### src/rtl/food_spawner.sv
// ---------------------------------------------------------------------------
// food_spawner
//
// Picks a free grid cell for the next piece of food. A Galois LFSR free-runs
// every cycle; on a request the FSM draws candidates from it, asks the outside
// world whether the candidate cell is occupied, and after MAX_TRIES failed
// draws falls back to a raster scan of the whole legal grid. The result is
// presented one cycle after the FSM has already returned to IDLE, so a new
// request can be accepted while valid/fail is high.
//
// Ports:
//   clk, reset         - clock, asynchronous active-high reset
//   req                - spawn request (ignored while busy)
//   seed_load, seed_in - reseed the LFSR (zero seed loads 1)
//   probe_x, probe_y   - cell currently being asked about
//   occupied           - combinational answer for the probe (1 = snake)
//   x_out, y_out       - last food position
//   valid              - one-cycle pulse when x_out/y_out are updated
//   fail               - one-cycle pulse when no free cell exists
//   busy               - high while a request is being processed
// ---------------------------------------------------------------------------
module food_spawner #(
  parameter int                LFSR_W    = 16,
  parameter logic [LFSR_W-1:0] TAPS      = 16'hB400,
  parameter logic [LFSR_W-1:0] SEED      = 16'hACE1,
  parameter int                COORD_W   = 3,
  parameter int                GRID_W    = 8,
  parameter int                GRID_H    = 8,
  parameter int                MAX_TRIES = 15,
  parameter int                RST_X     = 3,
  parameter int                RST_Y     = 1
) (
  input  logic               clk,
  input  logic               reset,
  input  logic               req,
  input  logic               seed_load,
  input  logic [LFSR_W-1:0]  seed_in,
  output logic [COORD_W-1:0] probe_x,
  output logic [COORD_W-1:0] probe_y,
  input  logic               occupied,
  output logic [COORD_W-1:0] x_out,
  output logic [COORD_W-1:0] y_out,
  output logic               valid,
  output logic               fail,
  output logic               busy
);

  localparam int TRY_W = (MAX_TRIES < 2) ? 1 : $clog2(MAX_TRIES + 1);

  // An all-zero LFSR would lock up, so a zero seed is replaced by 1.
  localparam logic [LFSR_W-1:0]  SEED_EFF = (SEED == '0) ? LFSR_W'(1) : SEED;
  localparam logic [COORD_W-1:0] LAST_X   = COORD_W'(GRID_W - 1);
  localparam logic [COORD_W-1:0] LAST_Y   = COORD_W'(GRID_H - 1);
  localparam logic [COORD_W-1:0] RST_XC   = COORD_W'(RST_X);
  localparam logic [COORD_W-1:0] RST_YC   = COORD_W'(RST_Y);

  typedef enum logic [1:0] {IDLE, DRAW, CHECK, SCAN} state_t;

  state_t             state_q, state_d;
  logic [LFSR_W-1:0]  lfsr_q, lfsr_d;
  logic [TRY_W-1:0]   tries_q, tries_d;
  logic [COORD_W-1:0] probe_x_q, probe_x_d, probe_y_q, probe_y_d;
  logic [COORD_W-1:0] x_out_q, x_out_d, y_out_q, y_out_d;
  logic               valid_q, valid_d, fail_q, fail_d, busy_q, busy_d;
  // hit/miss remember the outcome decided on the cycle the FSM went IDLE;
  // the outputs are published from them one cycle later.
  logic               hit_q, hit_d, miss_q, miss_d;

  logic [COORD_W-1:0] cand_x, cand_y;
  logic               cand_ok, last_try;

  assign cand_x   = lfsr_q[COORD_W-1:0];
  assign cand_y   = lfsr_q[2*COORD_W-1:COORD_W];
  assign cand_ok  = (int'(cand_x) < GRID_W) && (int'(cand_y) < GRID_H);
  // True when the failure being counted now is the last one allowed.
  assign last_try = (int'(tries_q) + 1 >= MAX_TRIES);

  // Next-state logic: LFSR stepping, the spawn FSM and output publication.
  always_comb begin
    state_d   = state_q;
    tries_d   = tries_q;
    probe_x_d = probe_x_q;
    probe_y_d = probe_y_q;
    hit_d     = 1'b0;
    miss_d    = 1'b0;

    if (seed_load) begin
      lfsr_d = (seed_in == '0) ? LFSR_W'(1) : seed_in;
    end else begin
      lfsr_d = (lfsr_q >> 1) ^ (lfsr_q[0] ? TAPS : '0);
    end

    case (state_q)
      IDLE: begin
        if (req) begin
          state_d = DRAW;
          tries_d = '0;
        end
      end
      DRAW: begin
        if (!cand_ok) begin
          tries_d = tries_q + TRY_W'(1);
          if (last_try) begin
            state_d   = SCAN;
            probe_x_d = '0;
            probe_y_d = '0;
          end
        end else begin
          probe_x_d = cand_x;
          probe_y_d = cand_y;
          state_d   = CHECK;
        end
      end
      CHECK: begin
        if (!occupied) begin
          hit_d   = 1'b1;
          state_d = IDLE;
        end else begin
          tries_d = tries_q + TRY_W'(1);
          if (last_try) begin
            state_d   = SCAN;
            probe_x_d = '0;
            probe_y_d = '0;
          end else begin
            state_d = DRAW;
          end
        end
      end
      SCAN: begin
        if (!occupied) begin
          hit_d   = 1'b1;
          state_d = IDLE;
        end else if (probe_x_q == LAST_X && probe_y_q == LAST_Y) begin
          miss_d  = 1'b1;
          state_d = IDLE;
        end else if (probe_x_q == LAST_X) begin
          probe_x_d = '0;
          probe_y_d = probe_y_q + COORD_W'(1);
        end else begin
          probe_x_d = probe_x_q + COORD_W'(1);
        end
      end
      default: state_d = IDLE;
    endcase

    busy_d  = (state_d != IDLE);
    valid_d = hit_q;
    fail_d  = miss_q;
    // The probe is untouched while IDLE, so it still holds the winning cell.
    x_out_d = hit_q ? probe_x_q : x_out_q;
    y_out_d = hit_q ? probe_y_q : y_out_q;
  end

  // State registers; reset aborts any request without a result pulse.
  always_ff @(posedge clk or posedge reset) begin
    if (reset) begin
      state_q   <= IDLE;
      lfsr_q    <= SEED_EFF;
      tries_q   <= '0;
      probe_x_q <= '0;
      probe_y_q <= '0;
      x_out_q   <= RST_XC;
      y_out_q   <= RST_YC;
      valid_q   <= 1'b0;
      fail_q    <= 1'b0;
      busy_q    <= 1'b0;
      hit_q     <= 1'b0;
      miss_q    <= 1'b0;
    end else begin
      state_q   <= state_d;
      lfsr_q    <= lfsr_d;
      tries_q   <= tries_d;
      probe_x_q <= probe_x_d;
      probe_y_q <= probe_y_d;
      x_out_q   <= x_out_d;
      y_out_q   <= y_out_d;
      valid_q   <= valid_d;
      fail_q    <= fail_d;
      busy_q    <= busy_d;
      hit_q     <= hit_d;
      miss_q    <= miss_d;
    end
  end

  assign probe_x = probe_x_q;
  assign probe_y = probe_y_q;
  assign x_out   = x_out_q;
  assign y_out   = y_out_q;
  assign valid   = valid_q;
  assign fail    = fail_q;
  assign busy    = busy_q;

endmodule

### config.mk
export PLATFORM = asap7
export DESIGN_NAME = food_spawner
export DESIGN_NICKNAME = d
export VERILOG_FILES = /design/src/rtl/food_spawner.sv
export SDC_FILE = /design/constraint.sdc
export NUM_CORES = 1
export LEC_CHECK = 0
export BUFFER_PORTS_ARGS = -buffer_cell BUFx2_ASAP7_75t_R
export CAP_MARGIN = 10
export CORE_UTILIZATION = 45
export CORNER = TC
export DETAILED_ROUTE_END_ITERATION = 10
export PLACE_DENSITY = 0.67
export SLEW_MARGIN = 20
export SYNTH_ARGS = -nofsm -noshare
export SYNTH_HDL_FRONTEND = slang
export SYNTH_SLANG_ARGS = --single-unit
### constraint.sdc
# times in ps, capacitances in fF
create_clock -name clk -period 310 [get_ports clk]
set_input_delay 62 -clock clk [delete_from_list [all_inputs] [get_ports clk]]
set_output_delay 62 -clock clk [all_outputs]
set_load 1 [all_outputs]
Word level (Yosys, flattened, before mapping)
Index checks and enable logic that the tools add are counted.

storage, ports and cells
  output and inout bits = 15
  logic and storage cells = 66
  bits of input ports = 21
  bits in registers = 39

cells by class
  reduce and logical (&&, ||, !) cells = 10
  magnitude comparators = 1
  equality and inequality tests = 11
  $add $sub $neg = 4
  bitwise gates (word level) = 1
  mux-type cells = 27

operators by type and width
  kind                 number
  $mux 16              3
  $mux 3               8
  $pmux 3 s3           2
  $logic_not 16->1     1
  $xor 15x16->16       1
  $ne 2x2->1 const B   6
  $mux 2               5
  $mux 4               2
  $pmux 2 s4           1
  $pmux 4 s2           1
  $add 3x1->3 const B  2
  $eq 3x3->1 const B   2
  $reduce_and 6->1     1
  $add 4x1->5 const B  1
  $ge 5x4->1 const B   1
  $mux 1               5
  $reduce_and 5->1     1
  $add 4x1->4 const B  1
  $eq 2x2->1 const B   2
  $reduce_bool 2->1    2
  $reduce_and 3->1     1
  $reduce_bool 3->1    1
  $eq 2x1->1 const B   1
  $logic_not 2->1      1
  2 further kinds      2

Longest topological paths before layout
Gate-level depths: netlist (run 1).

  depth in word-level cells = 6
  mapped depth = 5
  gate-level depth less buffers = 4

Worst setup path after synthesis (run 1)
Ideal clock, no wire load.

  kind = input -> register
  start = input port seed_in[6]
  end = register lfsr_q[0]
  path slack = 76.2 ps
  required time = 281.9 ps
  arrival time = 205.7 ps
  path buffers = 0
  stages = 4
  setup time = 28.1 ps
  cell sequence = OR4x1 > OR5x1 > OR5x1 > AOI22x1

on the way
  word-level cells in the longest chain between the ends = 3

RTL lines
  item                  line  text
  start, declared       37    input logic [LFSR_W-1:0] seed_in,
  $logic_not 16->1      88    lfsr_d = (seed_in == '0) ? LFSR_W'(1) : seed_in;
  $mux 16               88
  $mux 16               87    if (seed_load) begin
  net lfsr_d[0]         60    logic [LFSR_W-1:0] lfsr_q, lfsr_d;
  end signal, assigned  171   lfsr_q <= lfsr_d;
  end, declared         60

The timed path passes the listed nets, and every way through them passes these cells.
A chain may end at the register's enable or synchronous reset.

Worst setup path after layout (run 1)
  start = register probe_y_q[0] (netlist: probe_y[0])
  end = output port probe_y[0]

RTL lines
  item                    line  text
  start, declared         62    logic [COORD_W-1:0] probe_x_q, probe_x_d, probe_y_q, probe_y_d;
  start signal, assigned  174   probe_y_q <= probe_y_d;
  end, declared           39    output logic [COORD_W-1:0] probe_y,

No word-level cell between the ends.

==> results by group, run 1 <==
Worst setup path
  • RR Startpoint: state_q[1]$_DFF_PP0_
  • R2r endpoint: probe_y[0]$_DFFE_PP0P_
  • Worst EP arrival: 196 ps
  • CP endpoint kind: output port
  • Worst r2r path cells: 4
  • CP Capture Point: probe_y[0]
  • Crit path launch: probe_y[0]$_DFFE_PP0P_
  • Crit Path Max Fanout: 5
  • CP Launch Type: flop
  • R2R setup slack: ~54 ps
  • Critical path required time: between 200 and 250 ps
  • WS Path Type: reg -> out

Logic synthesis
  • Post-Synthesis Cells: 190
  • Ys flop type: DFFASRHQNx1
  • Yosys cell types: 26
  • Average size of a mapped cell: 0.148 um2
  • #FFs+latches synth: 39
  • Post-Syn Area: 28.1 um2
  • Area leader, netlist: DFFASRHQNx1
  • Synth async-reset ratio: 100%
  • Synth warn: 1
  • Yosys top cell area share: between 50% and 60%
  • Seq/Total Area, Yosys: a little over half
  • Synth top area cells: DFFASRHQNx1 (53%), AO21x1 (8.7%), OA21x2 (5.4%)

Timing
  • Setup TNS: 0 ps
  • Final period utilization: 83.1%
  • Worst relative slew slack: 65.4%
  • Worst-margin pin slew: approximately 110 ps
  • F_max: between 3000 and 4000 MHz
  • Minimum clock period: 258 ps
  • Hold Fails Final Rpt: 0
  • Clk_skew: 4.27 ps
  • Max Slew Vio Count: 0
  • Setup Viol. Count Final: 0
  • RSZ-0062 raised after global routing: false

Power
  • Worst vdd ir: 3.71 mV
  • PwrDens: approximately 16000 nW/um2
  • LEAKAGE: 20.5 nW

Min path
  • Hold Crit Class: in -> async

Route
  • Final WL: 463 um
  • Vias: between 1500 and 2000
  • Wire per inst: 1.44 um
  • Drt drc: 0
  • Detail Route Antenna Nets: 0
  • Vias/cell: 5.82
  • TritonRoute pass-1 iters: 2
  • DRT iter0 DRCs: 46

Global route
  • Number of global-route vias before repair: 1776
  • GRT overflow: 0
  • Global-route wire length before repair: 797 um
  • Largest net degree at the start of global routing: 32
  • GRT Util Overall: 6.26%

Die
  • DIE WIDTH: 9.90 um
  • Core Region: approximately 59 um2
  • I/O pins: 36
  • Initial Utilization: 47.5%
  • Die area: 98.0 um2
  • Die Ht: about 9.9 um
  • Rows: 28

Clock tree
  • H-tree Lvls: 2
  • Sink Count: 39
  • CTS tree: built
  • CTS buffer count: 5
  • Post-CTS Setup Repair Bufs: 0
  • CTS Root Cell: BUFx2
  • Post-CTS sizing: 0
  • Max Buffers Root-to-Sink: 2
  • Worst skew pair latency: 53 ps
  • Clock slew at reported path FFs: 34 ps
  • # hold bufs at CTS: 0

Final layout
  • # diodes: 0
  • Final Core Density: 58.0%
  • Fin nets: 286
  • Area Overhead vs Synth: 22.2%
  • Final Instance Area: 34.3 um2
  • Layout cell share with drive strength beyond 1: 29.7%

Place
  • Post-Place Cell Area: 33.6 um2
  • Buffers on Ports: 35
  • DP HPWL: 352 um
  • Routability cong.: 0.507

Run
  • Max-cap violation count: 0

Outcome
  • Outcome: finished clean
[registers in the layout (all words and copies together) (netlist names), 2 cells and up]
register / count
lfsr_q: 16
probe_x: 3
probe_y: 3
state_q: 2
tries_q: 4
x_out: 3
y_out: 3
[cell usage in the layout (no fill, tap or decap), types with 2 or more instances in the layout]
master | Yosys | final
DFFASRHQNx1 | 39 | 39
OA211x2 | 2 | 2
XOR2x2 | 4 | 4
NAND2x1 | 9 | 9
AND2x2 | 8 | 8
OR5x1 | 2 | 2
AOI21x1 | 4 | 4
AOI22x1 | 3 | 3
OR3x1 | 3 | 3
AO21x1 | 28 | 28
OR4x1 | 5 | 5
OA21x2 | 15 | 15
BUFx2 | 4 | 42
TIEHIx1 | 1 | 39
INVx1 | 29 | 29
AND3x1 | 5 | 5
AND4x1 | 2 | 2
NOR2x1 | 13 | 13
OR2x2 | 4 | 4
NOR3x1 | 2 | 2
[power by group]
| group | leakage (nW) | switching, mW | internal (mW) |
|---|---|---|---|
| clock | 0.784 | 0.0460 | 0.0362 |
| sequential | 6.70 | 0.0531 | 0.184 |
| combinational | 13.0 | 0.105 | 0.119 |
[layer usage]
layer | vias up | track usage, % | wire length, um
M7 | - | 0 | 0
M3 | 83 | 12.1 | 220
M2 | 1029 | 13.4 | 183
M4 | 21 | 2.98 | 45
M6 | 0 | 0 | 0
M1 | 740 | - | -
M5 | 0 | 2.33 | 14
[critical path, stage by stage, from the launching register on]
cell and delay [ps]:
DFFASRHQNx1 85, INVx1 31, BUFx2 26
[final cells by class]
class	count	area, um2
tap	56	1.63
fill	341	24.9
inverter	29	1.27
sequential	39	14.8
tie	39	1.71
timing repair buffer	37	2.78
multi-input combinational	114	11.4
clock buffer	8	0.714
[synth_stat cells (2+ instances only)]
cell type,n
OA21x2,15
AOI21x1,4
BUFx2,4
NOR2x1,13
OA211x2,2
BUFx3,3
OR4x1,5
XOR2x2,4
AND3x1,5
NOR3x1,2
INVx1,29
OR5x1,2
AO21x1,28
OR3x1,3
NAND2x1,9
AOI22x1,3
DFFASRHQNx1,39
AND4x1,2
OR2x2,4
AND2x2,8
[per-stage QoR]
step | std cells | hold WS (ps) | total power, mW | setup WS [ps]
finish | 322 | 19.5 | 0.543 | 52.5
global route | 322 | 17.0 | 0.567 | 41.3
CTS | 322 | 17.7 | 0.548 | 49.4
detailed placement | 314 | 47.3 | 0.467 | 54.5
global placement | 314 | 46.8 | 0.466 | 55.6
floorplan | 228 | 46.6 | 0.421 | 76.2
[worst min path at each step]
stage          slack [ps]              end  depth (start not counted)              from
2_1_floorplan          47   fail$_DFF_PP0_                          1  fail_d$_DFF_PP0_
3_3_place_gp           47   fail$_DFF_PP0_                          1  fail_d$_DFF_PP0_
3_5_place_dp           47   fail$_DFF_PP0_                          1  fail_d$_DFF_PP0_
4_1_cts                18  valid$_DFF_PP0_                          2             reset
5_1_grt                17  valid$_DFF_PP0_                          2             reset
6_report               20  valid$_DFF_PP0_                          2             reset
[cells by family (layout without fill, tap and decap cells)]
family | Yosys count | count (layout) | share of synthesized area [%]
simple gates | 53 | 53 | 17.6
compound gates | 57 | 57 | 20.9
buf+inv | 36 | 74 | 6.49
other cells | 1 | 39 | 0.156
xor+xnor | 4 | 4 | 2.28
flops | 39 | 39 | 52.6
No activity file was read; power rests on OpenSTA's default activity.
==> inputs of run 2 (changes only) <==
ABC_AREA = 1   (was unset)
clock period = 240 ps   (was 310 ps; I/O delays follow)
==> results by group, run 2 <==
Outcome
  • Outcome: finished clean

Worst setup path
  • Worst EP arrival: 272 ps (+77 ps)
  • Critical path required time: 277 ps (+29 ps)
  • WS Path Type: reg -> reg
  • Crit-path cells: BUFx6f > NAND2x2 > INVx3 > NOR2x1 > OAI21x1 > NOR2x2 > AOI21x1 > NOR2x2
  • Crit-path max cell delay: 73 ps (-12 ps)
  • Worst r2r path cells: 8 (+4)
  • Critical Path Stages: 8 (+6)
  • CP delay by family, top: flip-flops
  • CP Launch Type: flop
  • Crit Path Max Fanout: 7 (+2)
  • CP endpoint kind: flop
  • Worst path bufs/invs: 2 (unchanged)
  • Highest-delay cell along the critical path: DFFASRHQNx1
  • Critical Path Most Common Cell: NOR2x2

Logic synthesis
  • Ys flop type: DFFASRHQNx1
  • Most common cell in the netlist: DFFASRHQNx1
  • Synth top area cells: DFFASRHQNx1 (48%), NOR2x1 (9.7%), AO21x1 (7.1%)
  • Post-Synthesis Cells: 203 (+6.8%)
  • Yosys cell types: 29 (+12%)
  • Synth async-reset ratio: 100% (unchanged)
  • Average size of a mapped cell: 0.151 um2 (+2.2%)
  • Post-synth top cells: DFFASRHQNx1 (39), NOR2x1 (34), AO21x1 (25), INVx1 (24), NAND2x1 (10)
  • Area leader, netlist: DFFASRHQNx1
  • #FFs+latches synth: 39 (unchanged)
  • Synth warn: 1 (unchanged)
  • Post-Syn Area: 30.7 um2 (+9.2%)
  • Seq/Total Area, Yosys: 48.2% (-4.4 points)
  • Yosys top cell area share: 48.2% (-4.4 points)

Timing
  • Final setup margin: 4.78 ps (-47.7 ps)
  • Worst relative slew slack: 65.8% (+0.44 points)
  • RSZ-0062 raised after global routing: true
  • Hold Fails Final Rpt: 0 (unchanged)
  • Worst Hold Margin: 4.83 ps (-14.7 ps)
  • Final period utilization: 98.0%
  • Clk_skew: 6.08 ps (+1.80 ps)
  • F_max: 4250 MHz
  • Max Slew Vio Count: 0 (unchanged)
  • Setup Viol. Count Final: 0 (unchanged)
  • Worst-margin pin slew: 109 ps (-1.41 ps)
  • Minimum clock period: 235 ps

Final layout
  • # diodes: 0 (unchanged)
  • Most frequent cells in the layout: DFFASRHQNx1 (39), TIEHIx1 (39), BUFx2 (39), NOR2x1 (34), AO21x1 (25)
  • Top Registers: lfsr_q (16), tries_q (4)
  • Fin nets: 316 (+10%)
  • Layout cell share with drive strength beyond 1: 34.1% (+4.4 points)
  • Largest register by flop count: lfsr_q
  • Final Core Density: 58.0% (about the same)
  • Layout fillers: 352 (+3.2%)
  • Largest register FFs: 16 (unchanged)
  • Area Overhead vs Synth: 25.7%

Route
  • Vias: 1920 (+2.5%)
  • M2 Wirelength: 178 um (-2.7%)
  • Wire per inst: 1.32 um (-8.0%)
  • Drt drc: 0 (unchanged)
  • Detail Route Antenna Nets: 0 (unchanged)
  • DRT iter0 DRCs: 24 (-48%)
  • TritonRoute pass-1 iters: 2 (unchanged)
  • M4 routed WL: 38 um (-16%)
  • Final WL: 471 um (+1.7%)
  • Vias/cell: 5.39 (-7.3%)
  • M3 WL: 236 um (+7.3%)

Power
  • LEAKAGE: 24.3 nW (+19%)
  • Worst vdd ir: 4.45 mV (+20%)
  • PwrDens: 20600 nW/um2 (+30%)

Clock tree
  • Max Buffers Root-to-Sink: 2 (unchanged)
  • CTS Root Cell: BUFx2
  • Sink Count: 39 (unchanged)
  • # hold bufs at CTS: 0 (unchanged)
  • CTS tree: built
  • Worst skew pair latency: 55 ps (+3 ps)
  • H-tree Lvls: 2 (unchanged)
  • CTS buffer count: 5 (unchanged)
  • Clock slew at reported path FFs: 41 ps (+7 ps)

Place
  • DP HPWL: 372 um (+5.5%)
  • Buffers on Ports: 35 (unchanged)
  • Routability cong.: 0.509 (+0.41%)
  • Place WS: 14.1 ps (-40.4 ps)

Min path
  • Hold Crit Class: in -> reg
  • Hold Path Depth: 2

Die
  • Core Region: 66.5 um2 (+12%)
  • DIE WIDTH: 10.3 um (+3.6%)
  • Initial Utilization: 46.2% (-1.3 points)
  • Rows: 30 (+7.1%)
  • Die area: 105 um2 (+7.3%)
  • Die Ht: 10.3 um (+3.6%)
  • I/O pins: 36 (unchanged)

Run
  • Max-cap violation count: 0 (unchanged)

Global route
  • Largest net degree at the start of global routing: 40 (+25%)
  • Number of global-route vias before repair: 1881 (+5.9%)
  • GRT overflow: 0 (unchanged)
  • GRT Util Overall: 6.18% (-0.081 points)
  • Global-route wire length before repair: 809 um (+1.5%)
## run 2: cell count changes after synthesis, sizes merged, moves of 3 or more
cell | previous run | this run
AND2 | 8 | 5
AND3 | 5 | 0
AO21 | 28 | 25
AOI21 | 4 | 8
AOI22 | 3 | 0
NAND2 | 9 | 15
NOR2 | 13 | 41
OA21 | 15 | 1
OAI21 | 1 | 5
OR2 | 4 | 0
## run 2: worst reg2reg max path: stages (launching register included)
cell and delay [ps]:
DFFASRHQNx1 73, BUFx6f 27, NAND2x2 15, INVx3 14, NOR2x1 14, OAI21x1 16, NOR2x2 26, AOI21x1 20
NOR2x2 12
## run 2: timing repair
action | in CTS | in global routing
pin swaps | 0 | 3
gates resized for setup | 1 | 4
hold endpoints to repair | 0 | 0
setup buffers | 4 | 3
endpoints found under the setup margin | 4 | 7
## run 2: worst paths after layout
kind / start / end / slack, ps
max: state_q[0]$_DFF_PP0_ / probe_y[2]$_DFFE_PP0P_ / 5
min: seed_in[11] / lfsr_q[11]$_DFF_PP1_ / 5
max reg2reg: state_q[0]$_DFF_PP0_ / probe_y[2]$_DFFE_PP0P_ / 5
min reg2reg: fail_d$_DFF_PP0_ / fail$_DFF_PP0_ / 44
max in group asynchronous: reset / lfsr_q[6]$_DFF_PP1_ / 172
min in group asynchronous: reset / valid$_DFF_PP0_ / 13
## run 2: area by class of cell
type | instances | area (um2) | share of cell area, %
clock buffers | 5 | 0.365 | 0.944
well taps | 60 | 1.75 | 4.53
clock inverters | 3 | 0.233 | 0.604
inverters | 31 | 1.55 | 4.00
flip-flops and latches | 39 | 14.8 | 38.3
multi-input cells | 124 | 13.7 | 35.4
tie cells | 39 | 1.71 | 4.42
repair buffers | 55 | 4.55 | 11.8
## run 2: logic make-up after synthesis
family / share of synthesized area (%)
other: 0.143
AOI/OAI and AO/OA: 15.5
and+or+nand+nor: 24.3
xor gates and xnor gates: 3.66
DFF: 48.2
buffers and inverters: 8.22
## run 2: routing by layer
layer  track usage (%)  vias to the layer above  part of all wire, %
M6                   0                        0                    0
M3                12.6                       85                   50
M2                12.8                     1033                   38
M5                2.24                        0                  3.6
M4                2.63                       23                  8.1
M1                   -                      779                    -
M7                   0                        -                    0
## run 2: stage by stage
stage	cell area, um2	setup TNS, ps	instances	total power, mW
global placement	37.0	0	341	0.675
floorplan	32.4	0	241	0.601
global route	38.6	-9.27	356	0.830
detailed placement	37.0	0	341	0.678
finish	38.6	0	356	0.796
CTS	38.0	0	353	0.785
## run 2: power breakdown
group	internal [mW]	switching (mW)	total, mW	leakage [nW]
logic	0.199	0.235	0.435	17.2
registers	0.230	0.0372	0.267	6.51
clock network	0.0268	0.0677	0.0945	0.597
total	0.456	0.340	0.796	24.3
==> inputs of run 3 (changes only) <==
CTS_BUF_LIST = BUFx8_ASAP7_75t_R   (was unset)
==> results by group, run 3 (synthesis results as in run 2) <==
Power
  • Total power: 825 uW (+3.6%)
  • Worst vdd ir: 4.54 mV (+2.1%)
  • LEAKAGE: 24.2 nW (-0.21%)
  • PwrDens: 21500 nW/um2 (+4.3%)

Place
  • Routability cong.: 0.509 (unchanged)
  • Post-Place Cell Area: 37.0 um2 (unchanged)
  • Buffers on Ports: 35 (unchanged)
  • DP HPWL: 372 um (unchanged)

Die
  • Rows: 30 (unchanged)
  • DIE WIDTH: 10.3 um (unchanged)
  • Initial Utilization: 46.2% (unchanged)
  • I/O pins: 36 (unchanged)
  • Die Ht: 10.3 um (unchanged)
  • Core Region: 66.5 um2 (unchanged)
  • Die area: 105 um2 (unchanged)

Worst setup path
  • R2r endpoint: probe_x[2]$_DFFE_PP0P_
  • Crit-path max cell delay: 72 ps (about the same)
  • Worst path bufs/invs: 3 (+1)
  • CP delay by family, top: flip-flops
  • Critical path required time: 192 ps (-85 ps)
  • Highest-delay cell along the critical path: DFFASRHQNx1
  • CP Launch Type: flop
  • Crit-path cells: BUFx3 > INVx1 > BUFx2
  • CP endpoint kind: output port
  • Worst r2r path cells: 8 (unchanged)
  • WS Path Type: reg -> out
  • RR Startpoint: state_q[1]$_DFF_PP0_
  • Worst EP arrival: 187 ps (-86 ps)
  • R2R setup slack: 11 ps (+7 ps)
  • Crit Path Max Fanout: 3 (-4)

Final layout
  • # diodes: 0 (unchanged)
  • Area Overhead vs Synth: 24.8%
  • Final Core Density: 57.6% (-0.42 points)
  • Fin nets: 311 (-1.6%)
  • Largest register by flop count: lfsr_q
  • Largest register FFs: 16 (unchanged)
  • Layout cell share with drive strength beyond 1: 31.6% (-2.5 points)
  • Final Instance Area: 38.3 um2 (-0.72%)
  • Most frequent cells in the layout: DFFASRHQNx1 (39), TIEHIx1 (39), BUFx2 (35), NOR2x1 (34), AO21x1 (25)
  • Top Registers: lfsr_q (16), tries_q (4)

Timing
  • Hold Fails Final Rpt: 0 (unchanged)
  • Worst-margin pin slew: 110 ps (+0.0444 ps)
  • Worst Hold Margin: 18.3 ps (+13.5 ps)
  • Max Slew Vio Count: 0 (unchanged)
  • Setup TNS: 0 ps (unchanged)
  • Clk_skew: 3.21 ps (-2.87 ps)
  • RSZ-0062 raised after global routing: false
  • Worst relative slew slack: 65.8% (about the same)
  • Final period utilization: 97.7% (-0.28 points)
  • F_max: 4260 MHz (+0.29%)
  • Setup Viol. Count Final: 0 (unchanged)
  • Minimum clock period: 235 ps (-0.680 ps)

Route
  • Vias/cell: 5.36 (-0.58%)
  • TritonRoute pass-1 iters: 2 (unchanged)
  • Final WL: 468 um (-0.64%)
  • Detail Route Antenna Nets: 0 (unchanged)
  • DRT iter0 DRCs: 18 (-25%)
  • Vias: 1882 (-2.0%)
  • Wire per inst: 1.33 um (+0.78%)
  • Drt drc: 0 (unchanged)

Min path
  • Hold Crit Class: in -> reg
  • Hold Path Depth: 2 (unchanged)
  • Hold Crit Endpoint: lfsr_q[11]$_DFF_PP1_
  • Hold path startpoint: seed_in[11]

Global route
  • Global-route wire length before repair: 806 um (-0.37%)
  • GRT Util Overall: 6.21% (+0.028 points)
  • Number of global-route vias before repair: 1885 (+0.21%)
  • GRT overflow: 0 (unchanged)
  • Largest net degree at the start of global routing: 40 (unchanged)

Clock tree
  • H-tree Lvls: 2 (unchanged)
  • Max Buffers Root-to-Sink: 2 (unchanged)
  • Sink Count: 39 (unchanged)
  • Clock slew at reported path FFs: 18 ps (-22 ps)
  • CTS tree: built
  • CTS buffer count: 5 (unchanged)
  • Worst skew pair latency: 49 ps (-6 ps)
  • CTS Root Cell: BUFx8

Outcome
  • Outcome: finished clean

Run
  • Max-cap violation count: 0 (unchanged)
## run 3: cell types whose count changed in the layout (fill, tap and decap cells not counted), moves of 2 or more
| cell | change |
|---|---|
| BUFx3 | -6 |
| NAND3x1 | +2 |
| BUFx8 | +5 |
| BUFx2 | -4 |
| NAND3x2 | -2 |
## run 3: power breakdown
part,leakage [nW],switching (mW),internal (mW)
registers,6.51,0.0410,0.232
clock network,1.45,0.0708,0.0763
logic,16.3,0.222,0.183
## run 3: timing repair
item | CTS | global route
setup endpoints to repair | 1 | 1
setup buffers | 1 | 1
resized for setup | 0 | 0
pin swaps | 0 | 0
endpoints found under the hold margin | 0 | 0
hold buffers | 0 | 0
## run 3: worst max-delay path by stage
stage | from | to | slack [ps] | depth (start not counted)
after floorplan | state_q[0]$_DFF_PP0_ | probe_y[0]$_DFFE_PP0P_ | 9 | 6
after global placement | probe_x[2]$_DFFE_PP0P_ | probe_y[1]$_DFFE_PP0P_ | 16 | 6
after detailed placement | state_q[1]$_DFF_PP0_ | probe_x[2]$_DFFE_PP0P_ | 14 | 8
after CTS | probe_x[1]$_DFFE_PP0P_ | probe_x[1] | 3 | 3
after global routing | probe_y[1]$_DFFE_PP0P_ | probe_y[1] | 0.7 | 3
final | probe_y[1]$_DFFE_PP0P_ | probe_y[1] | 5 | 3
## run 3: layer usage
layer	GRT usage, %	wire length, um	vias up
M1	-	-	771
M5	2.49	19	0
M2	12.8	180	1021
M7	0	0	-
M3	12.5	233	71
M4	2.63	35	19
M6	0	0	0
## run 3: area by class of cell
class / instances / area (um2)
timing repair buffer: 50 / 4.10
sequential: 39 / 14.8
fill: 348 / 28.2
tap: 60 / 1.75
multi-input combinational: 124 / 13.3
clock buffer: 5 / 0.875
tie: 39 / 1.71
inverter: 31 / 1.53
clock inverter: 3 / 0.233
## run 3: worst register-to-register path, delay by kind of cell (launching register included)
family / cells / stage delay (ps)
AND/OR/NAND/NOR: 5 / 93
AO/OA/AOI/OAI: 1 / 16
buffers and inverters: 2 / 41
flip-flops: 1 / 61
## run 3: metrics by stage
step                setup slack, ps  std cells
global route                  0.661        351
global placement               16.1        341
CTS                            3.13        350
finish                         5.46        351
detailed placement             14.1        341
floorplan                      9.33        241
